==> src/rtl/clk_divider_multi.sv <==
// Multi-channel runtime-programmable clock divider.
// Each channel counts clk_in_i cycles up to its active divisor and emits either a 50% square
// wave (toggle mode) or a one-cycle tick (pulse mode). New settings are written to a shadow
// and only take effect when the counter restarts, so outputs never glitch mid-period.
module clk_divider_multi #(
  parameter int unsigned N_CH    = 2,
  parameter int unsigned CNT_W   = 16,
  parameter int unsigned DEF_DIV = 49
) (
  input  logic             clk_in_i,
  input  logic             reset_ni,
  input  logic [N_CH-1:0]  en_i,
  input  logic             sync_i,
  input  logic             cfg_wr_i,
  input  logic [3:0]       cfg_ch_i,
  input  logic [CNT_W-1:0] cfg_div_i,
  input  logic             cfg_mode_i,
  output logic [N_CH-1:0]  clk_out_o,
  output logic [N_CH-1:0]  pending_o,
  output logic             cfg_err_o
);

  localparam logic [CNT_W-1:0] DefDiv  = CNT_W'(DEF_DIV);
  localparam logic [CNT_W-1:0] CntZero = '0;
  localparam logic [CNT_W-1:0] CntOne  = {{(CNT_W-1){1'b0}}, 1'b1};

  logic [CNT_W-1:0] cnt_q     [N_CH];
  logic [CNT_W-1:0] cnt_d     [N_CH];
  logic [CNT_W-1:0] act_div_q [N_CH];
  logic [CNT_W-1:0] act_div_d [N_CH];
  logic [CNT_W-1:0] sh_div_q  [N_CH];
  logic [CNT_W-1:0] sh_div_d  [N_CH];
  logic [N_CH-1:0]  act_mode_q, act_mode_d;
  logic [N_CH-1:0]  sh_mode_q, sh_mode_d;
  logic [N_CH-1:0]  pend_q, pend_d;
  logic [N_CH-1:0]  clk_q, clk_d;
  logic             cfg_err_q, cfg_err_d;

  logic [N_CH-1:0]  wrap;
  logic [N_CH-1:0]  restart;
  logic [N_CH-1:0]  apply;
  logic [N_CH-1:0]  wr_hit;

  // Per-channel events: wrap, forced restart (sync/disable), shadow apply, config hit.
  always_comb begin
    wrap    = '0;
    restart = '0;
    apply   = '0;
    wr_hit  = '0;
    for (int i = 0; i < N_CH; i++) begin
      wrap[i]    = en_i[i] && (cnt_q[i] == act_div_q[i]);
      restart[i] = sync_i || !en_i[i];
      apply[i]   = pend_q[i] && (restart[i] || wrap[i]);
      wr_hit[i]  = cfg_wr_i && (int'(cfg_ch_i) == i);
    end
  end

  // Next-state for counters, outputs and the active/shadow configuration.
  always_comb begin
    cfg_err_d  = cfg_wr_i && (int'(cfg_ch_i) >= int'(N_CH));
    act_mode_d = act_mode_q;
    sh_mode_d  = sh_mode_q;
    pend_d     = pend_q;
    clk_d      = clk_q;
    for (int i = 0; i < N_CH; i++) begin
      cnt_d[i]     = cnt_q[i];
      act_div_d[i] = act_div_q[i];
      sh_div_d[i]  = sh_div_q[i];

      if (restart[i]) begin
        cnt_d[i] = CntZero;
        clk_d[i] = 1'b0;
      end else if (wrap[i]) begin
        cnt_d[i] = CntZero;
        // A mode switch starts the new mode from a clean low level.
        if (apply[i] && (sh_mode_q[i] != act_mode_q[i])) begin
          clk_d[i] = 1'b0;
        end else if (act_mode_q[i]) begin
          clk_d[i] = 1'b1;
        end else begin
          clk_d[i] = ~clk_q[i];
        end
      end else begin
        cnt_d[i] = cnt_q[i] + CntOne;
        if (act_mode_q[i]) begin
          clk_d[i] = 1'b0;
        end
      end

      // Apply consumes the pre-edge shadow; a same-edge write re-arms pending below.
      if (apply[i]) begin
        act_div_d[i]  = sh_div_q[i];
        act_mode_d[i] = sh_mode_q[i];
        pend_d[i]     = 1'b0;
      end
      if (wr_hit[i]) begin
        sh_div_d[i]  = cfg_div_i;
        sh_mode_d[i] = cfg_mode_i;
        pend_d[i]    = 1'b1;
      end
    end
  end

  // State registers with asynchronous active-low reset.
  always_ff @(posedge clk_in_i or negedge reset_ni) begin
    if (!reset_ni) begin
      for (int i = 0; i < N_CH; i++) begin
        cnt_q[i]     <= CntZero;
        act_div_q[i] <= DefDiv;
        sh_div_q[i]  <= DefDiv;
      end
      act_mode_q <= '0;
      sh_mode_q  <= '0;
      pend_q     <= '0;
      clk_q      <= '0;
      cfg_err_q  <= 1'b0;
    end else begin
      for (int i = 0; i < N_CH; i++) begin
        cnt_q[i]     <= cnt_d[i];
        act_div_q[i] <= act_div_d[i];
        sh_div_q[i]  <= sh_div_d[i];
      end
      act_mode_q <= act_mode_d;
      sh_mode_q  <= sh_mode_d;
      pend_q     <= pend_d;
      clk_q      <= clk_d;
      cfg_err_q  <= cfg_err_d;
    end
  end

  assign clk_out_o = clk_q;
  assign pending_o = pend_q;
  assign cfg_err_o = cfg_err_q;

endmodule

==> config.mk <==
export PLATFORM = ihp-sg13g2
export DESIGN_NAME = clk_divider_multi
export DESIGN_NICKNAME = d
export VERILOG_FILES = /design/src/rtl/clk_divider_multi.sv
export SDC_FILE = /design/constraint.sdc
export NUM_CORES = 1
export LEC_CHECK = 0
export BUFFER_PORTS_ARGS = -buffer_cell sg13g2_buf_2
export CORE_MARGIN = 30
export CORE_UTILIZATION = 40
export DETAILED_ROUTE_END_ITERATION = 7
export PLACE_DENSITY = 0.7
export SLEW_MARGIN = 20
export SYNTH_ARGS = -nofsm -noshare
export SYNTH_HDL_FRONTEND = slang
export SYNTH_SLANG_ARGS = --single-unit
==> constraint.sdc <==
create_clock -name clk_in_i -period 1.1 [get_ports clk_in_i]
set_input_delay 0.22 -clock clk_in_i [delete_from_list [all_inputs] [get_ports clk_in_i]]
set_output_delay 0.22 -clock clk_in_i [all_outputs]
set_load 0.03 [all_outputs]
Yosys cells after proc, flatten, opt, wreduce, memory -nomap -nowiden
Cells that the tools add are included.
Widths: inputs -> output; s select.
Word-level totals
  input bits: 27
  output and inout port bits: 5
  logic and storage cells: 63
  flip-flop bits (word level): 105
Operators by class
  equal/unequal tests: 5
  muxes and demuxes: 18
  bitwise gates (word level): 2
  add/sub/neg operators: 2
  magnitude comparators: 1
  reduce and logical (&&, ||, !) cells: 20
Operators by type and width (count)
  $mux 16: 4
  $add 16x1->16 const B: 2
  $eq 16x16->1: 2
  $mux 1: 14
  $logic_and 1x1->1: 9
  $reduce_bool 3->1: 2
  $eq 4x2->1 const B: 1
  $ge 4x2->1 const B: 1
  $logic_not 4->1: 1
  $logic_or 1x1->1: 4
  $reduce_bool 2->1: 2
  $logic_not 1->1: 2
  $ne 1x1->1: 2
  $not 1->1: 2

Longest topological paths before layout
Gate-level depths: netlist (run 1).
  depth in word-level cells: 8
  mapped depth: 9
  gate-level depth less buffers: 5

Worst setup path after synthesis (run 1)
Ideal clock, no wire load.
  path type: register to register
  start: register cnt_q[17] (netlist name)
  end: register cnt_q[30] (netlist name)
  library setup time: 119 ps
  period minus slack after synthesis: 1113 ps
  path slack: -13 ps
  cell stages (with the launch flop): 9
  required time: 981 ps
  arrival: 994 ps
  cells stage by stage: dfrbpq_1 > xor2_1 > nor4_1 > and3_1 > buf_4 > a21o_1 > buf_4 > buf_8 > nor2_1
RTL lines
  start: declaration: RTL line 27  | logic [CNT_W-1:0] cnt_q [N_CH];
  start signal: indexed assignment: RTL line 108  | cnt_q[i] <= CntZero;
  start signal: indexed assignment: RTL line 119  | cnt_q[i] <= cnt_d[i];

Worst setup path in the final report (run 1)
  start: register cnt_q[4] (netlist name)
  end: register act_div_q[9] (netlist name)
Between the ends
  cells in the longest elaborated chain, start to end: 4
RTL lines
  $eq 16x16->1: RTL line 51  | wrap[i] = en_i[i] && (cnt_q[i] == act_div_q[i]);
  $logic_and 1x1->1: RTL line 51
  $logic_or 1x1->1: RTL line 53  | apply[i] = pend_q[i] && (restart[i] || wrap[i]);
  $logic_and 1x1->1: RTL line 53
  end signal: indexed assignment: RTL line 109  | act_div_q[i] <= DefDiv;
  end signal: indexed assignment: RTL line 120  | act_div_q[i] <= act_div_d[i];
  end: declaration: RTL line 29  | logic [CNT_W-1:0] act_div_q [N_CH];
No other way between the ends.
A chain may end at the register's enable or synchronous reset.

==> results.ini, run 1 <==
[status]
status=finished, violations left
violations=fanout limit, setup timing

[critical_path]
crit_fanout=7
rr_worst_depth=7
cp-start-kind=flop
cp.required_ps=1280
worstSetupEndpointType=flop
crit_type=flop to flop
arrival_ps=1440

[power_and_ir_drop]
clkPwrFrac_pct=35.4
power_uw=9700
p_switching_uw=1610
peakVddDrop_v=0.00763
power.internal_uw=8090
power.share.switching_pct=16.6
sequentialPowerShare_pct=57.7
p_per_area_nw_per_um2=716
power_leakage_uw=0.873
p_comb_share_pct=6.9

[flow_run]
drv_cap=0

[clocking]
insertion_delay_ps=300
cts_root_buf=buf_8
clk_pin_slew_ps=30
cts_num_sinks=105
htree_levels=4
cts_tree=done
cts_made_buffers=17
clk_path_buf_depth=2

[detailed_routing]
vias=5126
drt_pre_antenna_iters=5
wl_per_cell_um=29.0
ant_nets=0
vias_per_cell=6.55
wl_um=22700
drtIter0Drc=336
drc=0

[timing]
worst_pin_slew_ps=260
finClkSkew_ps=7.50
finalHoldViolCount=0
slew_viol_final=0
holdWs_ps=79.2
drv_fanout=1
relSlewSlack_pct=89.6
period_share_pct=115
finalSetupViolCount=70
min_period_ps=1260
fmax_mhz=791
grt_setup_unrepaired=yes
fin_ws_ps=-164

[floorplan]
initial_core_util_pct=40.7
rows=42
fp.dieH_um=221
ios=32
chipWidth_um=221
taps=0
core_area_um2=25500
dieArea_um2=48900

[placement]
placed_cell_area_um2=11600
port_buffers=31
place.gp.congestion=0.508
dp_slack_ps=-276
dp_hpwl_um=16000

[final_layout]
nets=796
layout-area-overhead-vs-synth_pct=30.2
insertedDiodeCount=0
fin_area_um2=13500
final_cell_mix=buf_1, dfrbpq_1, nand3b_1, buf_2, nand3_1
final_util_pct=53.0
final_common_cell=buf_1
drive_above_1_share_pct=24.8

[synth]
syn_inst=579
syn_area_um2=10400
avgSynthCellArea_um2=18.0
synth_warnings=1
synth_seq_cells=105
synth_cell_type_count=31
synth_fp_nets=606
yosysSeqAreaShare_pct=49.5

[grt]
grt_pass1_wl_um=34500
grt_overflow=0
grt_util_all_layers_pct=6.04
grt_max_degree=17
antenna_found_initial=0
grt_pass1_vias=5128

[min_path]
hold_path_depth=2
hp-class=primary input to flop

==> flip-flops by register name, indices dropped and copies added, names as in the netlist <==
| signal | count |
|---|---|
| sh_div_q | 32 |
| act_div_q | 32 |
| clk_out_o | 2 |
| cnt_q | 32 |
| act_mode_q | 2 |
| sh_mode_q | 2 |
| cfg_err_o | 1 |
| pending_o | 2 |
==> power groups by stage <==
stage	clock (uW)	sequential, uW	combinational (uW)
after floorplan	0	5600	375
after global placement	0	5630	597
after detailed placement	0	5640	623
after CTS	3470	5600	659
after global routing	3630	5620	731
final	3430	5600	672
==> worst paths after layout <==
path | from | end | slack (ps)
worst max-delay path | cnt_q[4]$_DFF_PN0_ | act_div_q[9]$_DFFE_PN0P_ | -160
worst min-delay path | cfg_div_i[5] | sh_div_q[21]$_DFFE_PN1P_ | 80
worst max register to register | cnt_q[4]$_DFF_PN0_ | act_div_q[9]$_DFFE_PN0P_ | -160
worst min register to register | sh_div_q[16]$_DFFE_PN1P_ | sh_div_q[16]$_DFFE_PN1P_ | 280
max in group asynchronous | reset_ni | cnt_q[0]$_DFF_PN0_ | 390
min in group asynchronous | reset_ni | act_mode_q[1]$_DFFE_PN0P_ | 190
==> metal layers <==
layer / wire, um / up-vias / global-route usage (%)
Metal5: 0 / - / 0
Metal4: 1260 / 0 / 0.286
Metal3: 9230 / 211 / 9.01
Metal2: 12200 / 2375 / 15.6
Metal1: - / 2540 / -
==> cells by family (layout without fill, tap and decap cells) <==
logic type	Yosys count	count (layout)	share of synthesized area, %
compound gates	50	50	5.08
xor+xnor	62	62	8.66
buf+inv	56	259	4.99
flops	105	105	49.5
simple gates	278	278	26.9
mux	28	28	4.89
==> worst max-delay path: stages, from the launching register on <==
cell and delay, ps:
dfrbpq_2 200, xnor2_1 110, nor4_1 160, and3_2 250
buf_4 150, buf_8 80, nand3_1 120, nand4_1 70
==> per-stage QoR <==
stage               TNS [ps]  cells
floorplan                  0    579
detailed placement     -8900    729
finish                 -7090    782
CTS                    -5040    777
global route          -10940    782
global placement       -6100    725
==> synth_stat cells <==
master    instances  area [um2]
or2_2             1        10.9
nor4_1            4        43.5
xnor2_1          37         537
a21o_1            2        25.4
nand3_1          47         426
a22oi_1          32         347
buf_8             4        94.3
nor2_1           39         283
nand4_1          39         425
nor3_1            6        54.4
inv_1             9        49.0
xor2_1           25         363
and4_1            2        29.0
nor2b_1           3        27.2
mux2_1           28         508
nand3b_1         65         826
nand2_1          18         131
or2_1             2        18.1
and2_1           35         318
buf_2            15         136
nand2b_1          6        54.4
or4_1             2        29.0
a221oi_1          2        29.0
nor4_2            1        21.8
o21ai_1          12         109
and3_1            7        88.9
buf_1            23         167
nor2_2            1        10.9
a21oi_1           2        18.1
buf_4             5        72.6
dfrbpq_1        105        5140
==> area by class of cell <==
type | instances | area (um2)
Multi-Input combinational cell | 418 | 4900
Timing Repair Buffer | 218 | 2570
Clock inverter | 7 | 38.1
Inverter | 9 | 49.0
Sequential cell | 105 | 5180
Fill cell | 1301 | 12000
Clock buffer | 25 | 807
==> timing repair <==
| action | CTS | global route |
|---|---|---|
| endpoints found under the setup margin | 72 | 71 |
| setup buffers | 19 | 8 |
| hold buffers | 0 | 0 |
| resized for setup | 105 | 42 |
| pin swaps | 57 | 43 |
No activity file was read; power rests on OpenSTA's default activity.
==> run 2, diff against run 1 <==
--- a/config.mk
+++ b/config.mk
@@ -10,6 +10,7 @@
 export CORE_UTILIZATION = 40
 export DETAILED_ROUTE_END_ITERATION = 7
 export PLACE_DENSITY = 0.7
+export REMOVE_ABC_BUFFERS = 1
 export SLEW_MARGIN = 20
 export SYNTH_ARGS = -nofsm -noshare
 export SYNTH_HDL_FRONTEND = slang
==> run 2 against run 1 <==
The flow still finishes with violations (fanout limit, setup timing). Non-clock buffer count up 2. Register-to-register slack better by 70 ps. Total power down 1.1%. Worst hold slack better by 0.97 ps. Final area about the same. Global-route usage down 0.19 points.
==> results.ini, run 2 (synthesis gave the netlist of run 1 again) <==
[critical_path]
cp-start-kind=flop
crit_fanout=6
rrSetupSlack_ps=-100
path_delay_family=simple AND/OR/NAND/NOR gates
r2r-end=act_div_q[1]$_DFFE_PN0P_
crit_type=flop to flop
path_cells=xor2_1 > nor4_2 > and3_2 > buf_8 > nand3b_1 > nand4_1
cp.required_ps=1260
crit_end=act_div_q[1]$_DFFE_PN0P_
path_depth=6
arrival_ps=1350
worstSetupEndpointType=flop
critPathLaunch=act_div_q[6]$_DFFE_PN0P_
crit_buf_inv=1
r2r-start=act_div_q[6]$_DFFE_PN0P_
crit_path_top_delay_cell=and3_2
rr_worst_depth=6
cpPeakStageDelay_ps=260

[status]
status=finished, violations left
violations=fanout limit, setup timing

[clocking]
clk_path_buf_depth=2
insertion_delay_ps=310
htree_levels=4
cts_made_buffers=17
cts_tree=done
cts_num_sinks=105
cts_root_buf=buf_8
clk_pin_slew_ps=30

[grt]
grt_max_degree=17
grt_pass1_wl_um=33600
grt_pass1_vias=5136
grt_overflow=0
grt_util_all_layers_pct=5.86
antenna_found_initial=0

[timing]
slew_viol_final=0
fmax_mhz=837
finClkSkew_ps=12.3
holdWs_ps=80.2
worst_pin_slew_ps=238
fin_ws_ps=-95.1
relSlewSlack_pct=90.5
min_period_ps=1200
drv_fanout=1
finalHoldViolCount=0
grt_setup_unrepaired=yes
period_share_pct=109
finalSetupViolCount=68

[detailed_routing]
drt_pre_antenna_iters=5
drc=0
wl_per_cell_um=27.7
drtIter0Drc=261
wl_um=21500
vias_per_cell=6.48
vias=5026
ant_nets=0

[final_layout]
drive_above_1_share_pct=24.4
reg_top3=act_div_q: 32 flops, cnt_q: 32 flops, sh_div_q: 32 flops
regArea_um2=5200
fin_area_um2=13500
multi_input_area_um2=4840
fillCellCount=1324
final_cells=776
layout-area-overhead-vs-synth_pct=30.2
final_common_cell=buf_1
final_cell_mix=buf_1, dfrbpq_1, nand3b_1, buf_2, nand3_1
insertedDiodeCount=0
nets=798

[floorplan]
rows=42
core_area_um2=25500
taps=0
dieArea_um2=48900
chipWidth_um=221
ios=32
initial_core_util_pct=40.7
fp.dieH_um=221

[power_and_ir_drop]
p_comb_share_pct=6.9
clkPwrFrac_pct=34.7
p_per_area_nw_per_um2=709
sequentialPowerShare_pct=58.4
p_switching_uw=1590
power.internal_uw=8010
peakVddDrop_v=0.0208
power.share.switching_pct=16.6
power_uw=9600
power_leakage_uw=0.870

[placement]
port_buffers=31
placed_cell_area_um2=11800
dp_hpwl_um=16000
place.gp.congestion=0.505
placed_cells=736

[flow_run]
drv_cap=0

[min_path]
hp-class=primary input to flop

==> run 2: changes by cell type in the layout (fill, tap and decap cells not counted), sizes merged <==
cell / before / now
buf: 243 / 237
==> run 2: area by class of cell <==
| cell class | count | area share, % |
|---|---|---|
| Sequential cell | 105 | 38.4 |
| Multi-Input combinational cell | 418 | 35.8 |
| Timing Repair Buffer | 220 | 19.7 |
| Clock buffer | 17 | 5.53 |
| Inverter | 9 | 0.362 |
| Clock inverter | 7 | 0.281 |
==> run 2: per-stage QoR <==
stage                     setup TNS, ps  worst slack [ps]  util [%]
after floorplan                  -69810              -988         -
after global placement            -7620              -162      46.1
after detailed placement          -7830              -191      46.1
after CTS                         -2070             -65.3      51.9
after global routing              -7110              -150      53.0
final                             -2730             -95.1      53.0
==> run 2: routing by layer <==
layer	wire length [um]	vias to the layer above	part of all wire (%)	GRT usage, %
Metal2	11100	2315	52	14.6
Metal1	-	2542	-	-
Metal4	965	2	4.5	0.179
Metal5	4	-	0.019	0
Metal3	9450	167	44	9.20
==> run 2: how the worst min path moves through the flow <==
stage                                 start  slack, ps                       to  cells after the start
floorplan           sh_div_q[0]$_DFFE_PN1P_        260  sh_div_q[0]$_DFFE_PN1P_                      2
global route                   cfg_div_i[0]         70  sh_div_q[0]$_DFFE_PN1P_                      2
CTS                            cfg_div_i[0]         60  sh_div_q[0]$_DFFE_PN1P_                      2
global placement    sh_div_q[5]$_DFFE_PN1P_        270  sh_div_q[5]$_DFFE_PN1P_                      2
finish                         cfg_div_i[0]         80  sh_div_q[0]$_DFFE_PN1P_                      2
detailed placement  sh_div_q[4]$_DFFE_PN1P_        280  sh_div_q[4]$_DFFE_PN1P_                      2
==> run 2: timing repair <==
item / CTS / global route
hold buffers: 0 / 0
setup buffers: 15 / 1
pin swaps: 61 / 44
endpoints found under the setup margin: 69 / 71
resized for setup: 94 / 38
==> run 2: power by group through the flow <==
stage / sequential (uW) / clock, uW / combinational (uW)
finish: 5600 / 3330 / 664
global route: 5630 / 3500 / 730
CTS: 5600 / 3370 / 647
detailed placement: 5640 / 0 / 632
global placement: 5630 / 0 / 602
floorplan: 5610 / 0 / 341
